**src/rtl/filter_seq_pkg.sv**
```systemverilog
// filter_seq_pkg: shared mode encodings, FSM states, config record and autosweep table
package filter_seq_pkg;
  localparam int CFG_F_W = 19;
  localparam logic [2:0] MODE_LPF = 3'b001;
  localparam logic [2:0] MODE_HPF = 3'b010;
  localparam logic [2:0] MODE_BPF = 3'b100;
  typedef enum logic [1:0] {IDLE, ALIGN, COMMIT, FLUSH} state_t;
  typedef struct packed {
    logic [2:0]         mode;
    logic [CFG_F_W-1:0] f;
    logic               w;
    logic [2:0]         a;
  } cfg_t;
  localparam cfg_t SWEEP_0 = '{mode: MODE_LPF, f: 19'd200,  w: 1'b0, a: 3'b101};
  localparam cfg_t SWEEP_1 = '{mode: MODE_HPF, f: 19'd2000, w: 1'b0, a: 3'b101};
  localparam cfg_t SWEEP_2 = '{mode: MODE_BPF, f: 19'd1020, w: 1'b0, a: 3'b101};
  function automatic cfg_t sweep_entry(input logic [1:0] idx);
    return idx == 2'd0 ? SWEEP_0 : idx == 2'd1 ? SWEEP_1 : SWEEP_2;
  endfunction
endpackage

```
**src/rtl/filter_seq_tick_cnt.sv**
```systemverilog
// filter_seq_tick_cnt: sample-tick rising-edge detector and tick counter with clear and terminal-count pulse
module filter_seq_tick_cnt (
  input  logic       clk,
  input  logic       rst,
  input  logic       smp_tick,
  input  logic       clr,
  input  logic [7:0] target,
  output logic       tick_rise,
  output logic       tc
);
  logic       smp_tick_d;
  logic [7:0] count;
  assign tick_rise = smp_tick & ~smp_tick_d;
  assign tc = tick_rise & (count == target - 8'd1);
  // count sample boundaries; wrap to zero on terminal count so the next phase starts fresh
  always_ff @(posedge clk) begin
    if (rst) begin
      smp_tick_d <= 1'b0;
      count <= 8'd0;
    end else begin
      smp_tick_d <= smp_tick;
      count <= (clr || tc) ? 8'd0 : tick_rise ? count + 8'd1 : count;
    end
  end
endmodule

```
**src/rtl/filter_cfg_sequencer.sv**
```systemverilog
// filter_cfg_sequencer: validates config requests, commits them on sample boundaries and mutes dout while the filter flushes; FILTER_SEQ_AUTOSWEEP_EN adds a self-issuing mode sweep
module filter_cfg_sequencer
  import filter_seq_pkg::*;
#(
  parameter int             F_W           = CFG_F_W,
  parameter int             DOUT_W        = 16,
  parameter int             FLUSH_SAMPLES = 32,
  parameter logic [F_W-1:0] F_MIN         = 19'd1,
  parameter logic [F_W-1:0] F_MAX         = 19'd20000,
  parameter logic [2:0]     DEF_MODE      = 3'b001,
  parameter logic [F_W-1:0] DEF_F         = 19'd200,
  parameter logic           DEF_W         = 1'b0,
  parameter logic [2:0]     DEF_A         = 3'b101
`ifdef FILTER_SEQ_AUTOSWEEP_EN
  , parameter int           DWELL_SAMPLES = 160
`endif
) (
  input  logic                     clk,
  input  logic                     rst,
`ifdef FILTER_SEQ_AUTOSWEEP_EN
  input  logic                     sweep_en,
`endif
  input  logic                     smp_tick,
  input  logic                     req_valid,
  output logic                     req_ready,
  input  logic [2:0]               req_mode,
  input  logic [F_W-1:0]           req_f,
  input  logic                     req_w,
  input  logic [2:0]               req_a,
  input  logic signed [DOUT_W-1:0] core_dout,
  output logic [2:0]               mode_sel,
  output logic [F_W-1:0]           f_set,
  output logic                     w_set,
  output logic [2:0]               a_set,
  output logic signed [DOUT_W-1:0] dout,
  output logic                     busy,
  output logic                     cfg_done,
  output logic                     cfg_err
);
  localparam cfg_t DEF_CFG = '{mode: DEF_MODE, f: DEF_F, w: DEF_W, a: DEF_A};
  state_t     state, nxt;
  cfg_t       cur, pend, req, src;
  logic       tick_rise, tc, clr, mute, boot, accept, req_ok, hold, issue;
  logic [7:0] target;
  assign req = '{mode: req_mode, f: req_f, w: req_w, a: req_a};
  assign req_ok = $onehot(req_mode) && req_f >= F_MIN && req_f <= F_MAX && req_a != 3'd0;
  assign req_ready = state == IDLE && !hold;
  assign accept = req_valid && req_ready;
  assign {mode_sel, f_set, w_set, a_set} = cur;
`ifdef FILTER_SEQ_AUTOSWEEP_EN
  logic       sweep_en_d;
  logic [1:0] idx;
  assign hold = sweep_en;
  assign issue = sweep_en && state == IDLE && tc;
  assign src = issue ? sweep_entry(idx) : req;
  assign target = state == IDLE ? 8'(DWELL_SAMPLES) : 8'(FLUSH_SAMPLES);
  assign clr = state == COMMIT || (state == IDLE && !sweep_en);
  // walk the sweep table; restart from the first entry whenever sweeping stops
  always_ff @(posedge clk) begin
    if (rst) begin
      sweep_en_d <= 1'b0;
      idx <= 2'd0;
    end else begin
      sweep_en_d <= sweep_en;
      idx <= (sweep_en_d && !sweep_en) ? 2'd0 : issue ? (idx == 2'd2 ? 2'd0 : idx + 2'd1) : idx;
    end
  end
`else
  assign hold = 1'b0;
  assign issue = 1'b0;
  assign src = req;
  assign target = 8'(FLUSH_SAMPLES);
  assign clr = state == COMMIT;
`endif
  filter_seq_tick_cnt u_tick (
    .clk(clk), .rst(rst), .smp_tick(smp_tick), .clr(clr),
    .target(target), .tick_rise(tick_rise), .tc(tc)
  );
  // next state, mute and busy decode
  always_comb begin
    nxt = state;
    mute = state == COMMIT || state == FLUSH;
    busy = state != IDLE;
    nxt = state == IDLE   ? ((issue || (accept && req_ok && req != cur)) ? ALIGN : IDLE) :
          state == ALIGN  ? (tick_rise ? COMMIT : ALIGN) :
          state == COMMIT ? FLUSH :
                            (tc ? IDLE : FLUSH);
  end
  // state, configuration registers, gated output and status pulses
  always_ff @(posedge clk) begin
    if (rst) begin
      state <= FLUSH;
      cur <= DEF_CFG;
      pend <= DEF_CFG;
      dout <= '0;
      cfg_done <= 1'b0;
      cfg_err <= 1'b0;
      boot <= 1'b1;
    end else begin
      state <= nxt;
      if (state == IDLE && nxt == ALIGN) pend <= src;
      if (state == ALIGN && tick_rise) cur <= pend;
      dout <= mute ? '0 : core_dout;
      cfg_done <= (state == FLUSH && tc && !boot) || (accept && req_ok && req == cur);
      cfg_err <= accept && !req_ok;
      if (state == FLUSH && tc) boot <= 1'b0;
    end
  end
endmodule
```
**config.mk**
```make
export PLATFORM = asap7
export DESIGN_NAME = filter_cfg_sequencer
export DESIGN_NICKNAME = d
export VERILOG_FILES = /design/src/rtl/filter_seq_pkg.sv /design/src/rtl/filter_seq_tick_cnt.sv /design/src/rtl/filter_cfg_sequencer.sv
export SDC_FILE = /design/constraint.sdc
export NUM_CORES = 1
export LEC_CHECK = 0
export BUFFER_PORTS_ARGS = -buffer_cell BUFx2_ASAP7_75t_R
export CAP_MARGIN = 20
export CORE_MARGIN = 1
export CORE_UTILIZATION = 30
export CORNER = BC
export DETAILED_ROUTE_END_ITERATION = 8
export SLEW_MARGIN = 25
export SYNTH_ARGS = -nofsm -noshare
export SYNTH_HDL_FRONTEND = slang
export SYNTH_HIERARCHICAL = 1
export SYNTH_MINIMUM_KEEP_SIZE = 0
export SYNTH_SLANG_ARGS = --single-unit
```
**constraint.sdc**
```tcl
# times in ps, capacitances in fF
create_clock -name clk -period 510 [get_ports clk]
set_input_delay 51 -clock clk [delete_from_list [all_inputs] [get_ports clk]]
set_output_delay 51 -clock clk [all_outputs]
set_load 3 [all_outputs]
```
==> results of run 1 <==
==> cells by family (layout without fill, tap and decap cells) <==
family / count (synthesis) / after routing / share of synthesized area (%)
buffers and inverters: 100 / 185 / 9.41
AO/OA/AOI/OAI: 84 / 84 / 16.5
flip-flops: 82 / 82 / 41.4
other: 2 / 31 / 0.151
AND/OR/NAND/NOR: 140 / 140 / 22.8
XOR/XNOR: 35 / 35 / 9.71
==> placed cells by master, fill, tap and decap left out, drive strengths merged <==
cell type	count
NOR2	7
AOI22	2
AND5	2
NOR3	3
AND4	7
XOR2	28
TIEHI	4
XNOR2	7
AND2	7
OR3	33
OR4	9
OA21	5
NAND3	1
OR5	3
NAND2	37
AO32	1
OR2	6
AO22	1
AND3	25
INV	79
OA22	3
AO21	12
AOI21	1
DFFHQN	82
TIELO	27
OAI21	10
BUF	106
OA211	49
==> cell type report <==
class | count | area (sq um)
Tap cell | 102 | 2.97
Fill cell | 920 | 122
Clock inverter | 3 | 0.219
Tie cell | 31 | 1.36
Clock buffer | 13 | 1.62
Sequential cell | 82 | 23.9
Multi-Input combinational cell | 259 | 28.3
Timing Repair Buffer | 93 | 6.93
Inverter | 76 | 3.34
==> worst max-delay path by stage <==
stage | start | endpoint | slack [ps] | cells after the start
after global placement | req_f[13] | pend[17] | 204 | 7
after floorplan | req_f[13] | pend[16] | 263 | 7
after CTS | state[1] | pend[13] | 222 | 5
after detailed placement | req_f[13] | pend[8] | 200 | 7
final | state[1] | pend[9] | 221 | 5
after global routing | state[1] | pend[4] | 209 | 5
==> sequential cells by signal, summed over array words and instances, names as in the netlist <==
signal / count
u_tick/count: 8
state: 2
f_set: 19
dout: 16
boot: 1
mode_sel: 3
a_set: 3
cfg_err: 1
w_set: 1
cfg_done: 1
pend: 26
u_tick/smp_tick_d: 1
==> worst max-delay path, delay by kind of cell (launching register included) <==
| family | cells | cell delay [ps] |
|---|---|---|
| and+or+nand+nor | 3 | 144 |
| DFF | 1 | 86 |
| AOI/OAI and AO/OA | 2 | 43 |
==> power groups by stage <==
stage,clock network (mW),registers [mW],logic [mW]
finish,0.169,0.243,0.0362
global route,0.178,0.243,0.0379
CTS,0.170,0.243,0.0363
detailed placement,0,0.253,0.0362
global placement,0,0.253,0.0360
floorplan,0,0.253,0.0235
==> metrics by stage <==
step / setup slack (ps) / area [sq um]
floorplan: 263 / 59.0
global placement: 204 / 66.5
detailed placement: 200 / 66.6
CTS: 222 / 68.4
global route: 209 / 68.7
finish: 221 / 68.7
==> layer usage <==
metal | global-route usage, % | routed length (um) | vias to the layer above
M3 | 11.1 | 546 | 232
M6 | 0 | 0 | 0
M2 | 13.7 | 509 | 2098
M1 | - | - | 1667
M4 | 3.39 | 137 | 34
M7 | 0 | 0 | -
M5 | 1.28 | 31 | 0
==> results.py, run 1 <==
metrics = {
    "run_status": {
        "status": "completed",
    },
    "timing": {
        "setup_tns_ps": 0,
        "finalMaxSlewViolations": 0,
        "hold_viol_final": 0,
        "max_freq_mhz": 3460,
        "rsz0062_at_grt": "no",
        "post-route-min-period_ps": 289,
        "setup_viol": 0,
        "finClkSkew_ps": 3.11,
        "worst_pin_slew_ps": 142,
        "holdWs_ps": 12.0,
        "maxSlewHeadroom_pct": 55.5,
        "period_share_pct": 56.6,
    },
    "layout": {
        "antenna_cells": 0,
        "nets": 598,
        "area_delta_synth_final_pct": 18.9,
        "stdcell_count": 659,
        "final_layout_size_suffix_gt1_share_pct": 40.4,
        "utilization_pct": 36.1,
    },
    "die": {
        "num_io_pins": 92,
        "dieArea_sq_um": 252,
        "num_rows": 51,
        "core_region_area_sq_um": 190,
        "die_h_um": 15.9,
        "start_util_pct": 30.4,
        "die-width_um": 15.9,
    },
    "global_routing": {
        "grt_pass1_wl_um": 1890,
        "gr-total-overflow": 0,
        "grt_pass1_vias": 3750,
        "grt_usage_pct": 6.00,
        "grt_start_max_net_pins": 60,
    },
    "placed_design": {
        "placed_cells": 641,
        "gp_congestion": 0.530,
        "post-dp-hpwl_um": 908,
        "io_buffers": 91,
    },
    "clock_tree": {
        "cts_resized": 0,
        "path_clk_slew_ps": 18,
        "cts_setup_buffers": 0,
        "root_buffer": "BUFx4",
        "ctsHoldBuffers": 0,
        "clkLatencyLatePin_ps": 49,
        "cts-htree-levels": 3,
        "cts_tree": "done",
        "numCtsBuffers": 9,
        "clkSinkCount": 82,
        "clock_path_buffers": 2,
    },
    "setup_path": {
        "critPathKind": "flip-flop to flip-flop",
        "end_kind": "flip-flop",
        "reg2reg_slack_ps": 221,
        "crit_path_cell_trace": "AND3x1 -> OAI21x1 -> OR3x2 -> NOR2x2 -> OA211x2",
        "reg2reg_from": "state[1]",
        "cp_max_fo": 33,
        "slowest_delay_ps": 86,
        "crit_path_start_kind": "flip-flop",
        "arrival_ps": 330,
        "critical_path_required_ps": 551,
        "reg2reg_depth": 5,
        "cp_slowest_cell": "DFFHQNx1",
        "timing.rr.end": "pend[9]",
    },
    "synthesis": {
        "synth_warnings": 33,
        "synth.distinct_cells": 37,
        "yosysSeqAreaShare_pct": 41.4,
        "synthTopCellsByArea": "DFFHQNx1 41%, OA211x2 9.9%, XOR2x2 7.8%",
        "synth_top_area_share_pct": 41.4,
        "ys_async_sr_fraction_pct": 0,
        "yosysTopAreaCell": "DFFHQNx1",
        "ys_top_cells_by_count": "82 x DFFHQNx1, 76 x INVx1, 49 x OA211x2",
        "avgSynthCellArea_sq_um": 0.130,
        "synth_most_common_cell": "DFFHQNx1",
        "synth_seq_cells": 82,
        "postSynthCellCount": 443,
        "ys.flop_type": "DFFHQNx1",
        "netlist_area_sq_um": 57.8,
    },
    "drt": {
        "wirelength_um": 1220,
        "viasPerCell": 6.12,
        "wl_per_cell_um": 1.86,
        "firstDrtPassIters": 4,
        "drtAntennaViolNets": 0,
        "vias": 4031,
        "drcViolationCount": 0,
        "drt_iter0_markers": 108,
    },
    "power_and_ir_drop": {
        "clock_power_share_pct": 37.6,
        "p_leak_nw": 45.7,
        "powerDensity_nw_per_um2": 6520,
        "power_switching_share_pct": 23.7,
        "p_sw_uw": 106,
        "power_uw": 448,
        "vdd_drop_max_uv": 1460,
        "intPower_uw": 342,
        "power_frac_seq_pct": 54.3,
        "p_comb_share_pct": 8.1,
    },
    "run": {
        "cap_viol_max_count": 0,
    },
    "min_path": {
        "holdPathStages": 2,
        "hold_path.class": "primary input to flip-flop",
        "hp-start": "core_dout[2]",
        "min_to": "dout[2]",
    },
}
Note: power is estimated with default switching activity, not from simulation.
==> run 2: changes to the inputs <==
- ABC_AREA: default -> 1
- clock period: 510 -> 290 ps (I/O delays scaled with it)
==> results.py, run 2 <==
metrics = {
    "setup_path": {
        "end_kind": "flip-flop",
        "crit_path_start_kind": "flip-flop",
        "crit_path_cell_trace": "XOR2x2 -> NAND2x1 -> NOR2x1 -> NAND2x1 -> NOR2x1 -> NAND2x2 -> BUFx3 -> NAND3x1 -> AOI21x1",
        "critical_path_required_ps": 327,
        "critPathKind": "flip-flop to flip-flop",
        "cp_slowest_cell": "DFFHQNx1",
        "cp_max_fo": 9,
        "slowest_delay_ps": 52,
        "arrival_ps": 255,
    },
    "drt": {
        "drcViolationCount": 0,
        "drt_iter0_markers": 50,
        "wirelength_um": 1510,
        "drtAntennaViolNets": 0,
        "wl_per_cell_um": 1.86,
        "viasPerCell": 5.89,
        "firstDrtPassIters": 4,
        "vias": 4798,
    },
    "synthesis": {
        "synth_most_common_cell": "INVx1",
        "ys_top_cells_by_count": "98 x INVx1, 82 x DFFHQNx1, 61 x NOR2x1",
        "synth_seq_cells": 82,
        "ys_async_sr_fraction_pct": 0,
        "avgSynthCellArea_sq_um": 0.127,
        "synth_warnings": 33,
        "yosysSeqAreaShare_pct": 33.1,
        "netlist_area_sq_um": 72.3,
        "ys.flop_type": "DFFHQNx1",
        "synth_xor_area_share_pct": 9.64,
        "synthTopCellsByArea": "DFFHQNx1 33%, NOR2x1 7.4%, INVx1 5.9%",
        "synth.distinct_cells": 33,
        "yosysTopAreaCell": "DFFHQNx1",
        "synth-compound-area-share_pct": 18.7,
        "postSynthCellCount": 570,
        "synth_comb_area_leader": "simple AND/OR/NAND/NOR gates",
        "synth-simple-area-share_pct": 27.0,
        "synth_top_area_share_pct": 33.1,
        "synth-adder-area-share_pct": 0,
    },
    "die": {
        "start_util_pct": 30.4,
        "die-width_um": 17.5,
        "dieArea_sq_um": 307,
        "core_region_area_sq_um": 238,
        "die_h_um": 17.5,
        "num_rows": 57,
        "num_io_pins": 92,
    },
    "global_routing": {
        "grt_usage_pct": 6.17,
        "grt_use_m2_pct": 14.6,
        "grt_start_max_net_pins": 30,
        "grt_pass1_wl_um": 2350,
        "grt.busiest_layer": "M2",
        "grt_util_m4_pct": 2.01,
        "gr-total-overflow": 0,
        "grt_pass1_vias": 4649,
        "m3_usage_pct": 11.5,
    },
    "clock_tree": {
        "path_clk_slew_ps": 20,
        "root_buffer": "BUFx4",
        "numCtsBuffers": 9,
        "cts_tree": "done",
        "clkSinkCount": 82,
        "clock_path_buffers": 2,
        "cts-htree-levels": 3,
        "clkLatencyLatePin_ps": 49,
    },
    "power_and_ir_drop": {
        "clock_power_share_pct": 40.4,
        "p_leak_nw": 55.6,
        "vdd_drop_max_uv": 3080,
        "power_switching_share_pct": 24.6,
        "powerDensity_nw_per_um2": 10800,
        "power_frac_seq_pct": 46.7,
        "p_sw_uw": 225,
        "intPower_uw": 691,
        "p_comb_share_pct": 12.9,
    },
    "timing": {
        "maxSlewHeadroom_pct": 64.1,
        "setup_viol": 0,
        "finalMaxSlewViolations": 0,
        "finClkSkew_ps": 3.72,
        "worst_pin_slew_ps": 115,
        "post-route-min-period_ps": 218,
        "rsz0062_at_grt": "no",
        "setup_tns_ps": 0,
        "period_share_pct": 75.1,
        "max_freq_mhz": 4590,
        "hold_viol_final": 0,
    },
    "layout": {
        "stdcell_count": 815,
        "final_layout_size_suffix_gt1_share_pct": 36.5,
        "area_delta_synth_final_pct": 17.4,
        "antenna_cells": 0,
        "final_common_cell": "BUFx2",
        "top_register": "pend",
        "nets": 742,
        "largest_register_ffs": 26,
        "final_cell_mix": "129 x BUFx2, 98 x INVx1, 82 x DFFHQNx1, 61 x NOR2x1, 44 x NAND2x1",
    },
    "placed_design": {
        "gp_congestion": 0.560,
        "post-dp-hpwl_um": 1160,
        "placed_cells": 762,
        "io_buffers": 91,
    },
    "min_path": {
        "hold_path.class": "primary input to flip-flop",
    },
    "run_status": {
        "status": "completed",
    },
    "run": {
        "cap_viol_max_count": 0,
    },
}
run 2: cell types whose count changed in the layout (fill, tap and decap cells not counted), sizes merged, moves of 12 or more:
cell / delta
OR3: -30
AOI21: +27
INV: +22
OAI21: +20
TIELO: -15
NAND3: +24
XNOR2: +17
NAND2: +12
NOR2: +62
BUF: +45
OA211: -47
OA21: +33
run 2: metrics by stage:
step / power (mW) / area (sq um) / setup WS [ps] / hold slack (ps) / utilization [%]
after floorplan: 0.532 / 72.7 / 87.5 / 25.3 / -
after global placement: 0.552 / 79.7 / 58.3 / 39.2 / 33.5
after detailed placement: 0.552 / 79.7 / 57.4 / 39.4 / 33.5
after CTS: 0.921 / 84.8 / 72.5 / 0.243 / 35.7
after global routing: 0.936 / 84.8 / 65.1 / 1.34 / 35.7
final: 0.916 / 84.8 / 72.2 / 2.78 / 35.7
run 2: area by class of cell:
type / instances / area (sq um)
Sequential cell: 82 / 23.9
Fill cell: 1190 / 153
Timing Repair Buffer: 136 / 10.1
Clock inverter: 1 / 0.0729
Tie cell: 13 / 0.569
Clock buffer: 15 / 2.33
Multi-Input combinational cell: 354 / 40.0
Tap cell: 114 / 3.32
Inverter: 100 / 4.43
run 2: metal layers:
layer,share of wire (%),routed length (um),vias up
M7,0,0,-
M6,0,0,0
M4,6.9,105,80
M3,45,679,204
M1,-,-,2003
M2,43,653,2511
M5,4.9,74,0
run 2: kinds of logic after synthesis:
| logic type | count (synthesis) |
|---|---|
| flops | 82 |
| other cells | 2 |
| xor+xnor | 43 |
| compound gates | 123 |
| simple gates | 188 |
| buf+inv | 132 |
run 2: critical path, delay by kind of cell (launching register included):
| kind | cells | cell delay, ps |
|---|---|---|
| AOI/OAI and AO/OA | 1 | 11 |
| xor gates and xnor gates | 1 | 28 |
| buffers and inverters | 1 | 31 |
| DFF | 1 | 52 |
| and+or+nand+nor | 6 | 79 |
run 2: final timing paths:
| check | startpoint | to | slack, ps | cells past startpoint |
|---|---|---|---|---|
| max | f_set[5] | pend[5] | 72 | 9 |
| min | smp_tick | u_tick/smp_tick_d | 3 | 4 |
| max reg2reg | f_set[5] | pend[5] | 72 | 9 |
| min reg2reg | pend[22] | pend[22] | 40 | 1 |
run 2: power by group through the flow:
stage	Sequential [mW]	Combinational [mW]	Clock, mW
after global placement	0.445	0.107	0
final	0.428	0.118	0.370
after global routing	0.427	0.124	0.385
after detailed placement	0.445	0.108	0
after CTS	0.428	0.118	0.375
after floorplan	0.445	0.0869	0
run 2: repair_timing:
action / in CTS / in global routing
hold endpoints to repair: 21 / 1
setup buffers: 0 / 0
resized for setup: 0 / 0
hold buffers: 36 / 1
==> run 3: changes to the inputs <==
- clock period: 290 -> 210 ps (I/O delays scaled with it)
==> results.py, run 3 (synthesized netlist as in run 2, its figures left out) <==
metrics = {
    "setup_path": {
        "arrival_ps": 237,
        "critPathKind": "flip-flop to flip-flop",
        "critical_path_required_ps": 246,
        "cp_max_fo": 7,
        "crit_path_start_kind": "flip-flop",
        "reg2reg_slack_ps": 9,
        "end_kind": "flip-flop",
    },
    "timing": {
        "post-route-min-period_ps": 201,
        "finalMaxSlewViolations": 0,
        "holdWs_ps": 2.31,
        "max_freq_mhz": 4980,
        "maxSlewHeadroom_pct": 73.2,
        "rsz0062_at_grt": "no",
        "worst_pin_slew_ps": 85.9,
        "setup_viol": 0,
        "setup_tns_ps": 0,
        "hold_viol_final": 0,
        "period_share_pct": 95.6,
        "finClkSkew_ps": 4.62,
    },
    "layout": {
        "antenna_cells": 0,
        "largest_register_ffs": 26,
        "final_common_cell": "BUFx2",
        "top_register": "pend",
        "nets": 774,
        "utilization_pct": 36.6,
        "final_cell_mix": "145 x BUFx2, 98 x INVx1, 81 x DFFHQNx1, 61 x NOR2x1, 44 x NAND2x1",
        "final_layout_size_suffix_gt1_share_pct": 39.3,
        "area_delta_synth_final_pct": 20.3,
    },
    "clock_tree": {
        "cts-htree-levels": 3,
        "root_buffer": "BUFx4",
        "path_clk_slew_ps": 22,
        "clkLatencyLatePin_ps": 49,
        "cts_setup_buffers": 0,
        "clkSinkCount": 82,
        "clock_path_buffers": 2,
        "numCtsBuffers": 9,
        "cts_tree": "done",
    },
    "placed_design": {
        "gp_congestion": 0.557,
        "io_buffers": 91,
        "post-dp-hpwl_um": 1210,
    },
    "global_routing": {
        "grt_usage_pct": 6.45,
        "grt.busiest_layer": "M2",
        "grt_pass1_wl_um": 2440,
        "gr-total-overflow": 0,
        "grt_start_max_net_pins": 46,
        "grt_pass1_vias": 4819,
        "grt_util_m4_pct": 1.86,
        "grt_use_m2_pct": 15.1,
        "m3_usage_pct": 12.3,
    },
    "drt": {
        "drtAntennaViolNets": 0,
        "drcViolationCount": 0,
        "vias": 5080,
        "viasPerCell": 6.00,
        "firstDrtPassIters": 3,
        "drt_iter0_markers": 20,
        "wirelength_um": 1610,
        "wl_per_cell_um": 1.90,
    },
    "power_and_ir_drop": {
        "p_leak_nw": 58.0,
        "powerDensity_nw_per_um2": 13500,
        "vdd_drop_max_uv": 5090,
    },
    "die": {
        "start_util_pct": 30.4,
        "core_region_area_sq_um": 238,
        "die_h_um": 17.5,
        "die-width_um": 17.5,
        "num_rows": 57,
        "num_io_pins": 92,
        "dieArea_sq_um": 307,
    },
    "min_path": {
        "hold_path.class": "primary input to flip-flop",
    },
    "run_status": {
        "status": "completed",
    },
    "run": {
        "cap_viol_max_count": 0,
    },
}
run 3: cell count changes in the layout (fill, tap and decap cells not counted):
| cell | change |
|---|---|
| BUFx4f | -2 |
| INVx6 | +1 |
| INVx3 | +1 |
| DFFHQNx1 | -1 |
| BUFx3 | +15 |
| DFFHQNx2 | +1 |
| BUFx12 | -1 |
| BUFx6f | +2 |
| BUFx24 | -1 |
| BUFx2 | +16 |
run 3: final cells by class:
type	count	area [sq um]
Tap cell	114	3.32
Fill cell	1176	151
Tie cell	13	0.569
Timing Repair Buffer	168	12.8
Inverter	100	4.43
Clock buffer	12	1.50
Sequential cell	82	23.9
Multi-Input combinational cell	354	40.0
Clock inverter	3	0.262
run 3: what timing repair did:
action / in CTS / in global routing
setup endpoints to repair: 0 / 1
hold endpoints to repair: 34 / 1
hold buffers: 51 / 1
gates resized for setup: 0 / 1
run 3: final timing paths:
path             from        to  depth (start not counted)
max          f_set[5]  pend[15]                          9
min          req_f[9]  pend[13]                          3
min reg2reg  pend[21]  pend[21]                          1
max reg2reg  f_set[5]  pend[15]                          9
run 3: worst max-delay path: stages (launching register included):
cell and delay, ps:
DFFHQNx2 52, XOR2x2 25, NAND2x1 9, NOR2x1 11
NAND2x1 11, NOR2x1 13, NAND2x2 23, BUFx3 24
NAND3x1 9, AOI21x1 9
run 3: stage by stage:
stage / cell area, sq um / std cells / power (mW) / worst slack, ps
2_1_floorplan: 72.7 / 581 / 0.734 / 7.46
4_1_cts: 86.8 / 845 / 1.18 / 8.84
3_5_place_dp: 81.3 / 779 / 0.767 / 7.10
6_report: 86.9 / 846 / 1.17 / 9.34
5_1_grt: 86.9 / 846 / 1.20 / 2.72
3_3_place_gp: 81.3 / 779 / 0.767 / 9.51
run 3: metal layers:
layer	up-vias	wire length (um)
M5	0	76
M4	76	130
M6	0	0
M3	254	727
M1	2066	-
M7	-	0
M2	2684	671
run 3: power breakdown:
part / total [mW] / switching, mW / internal (mW)
registers: 0.589 / 0.00174 / 0.587
clock network: 0.407 / 0.219 / 0.187
logic: 0.176 / 0.0934 / 0.0821
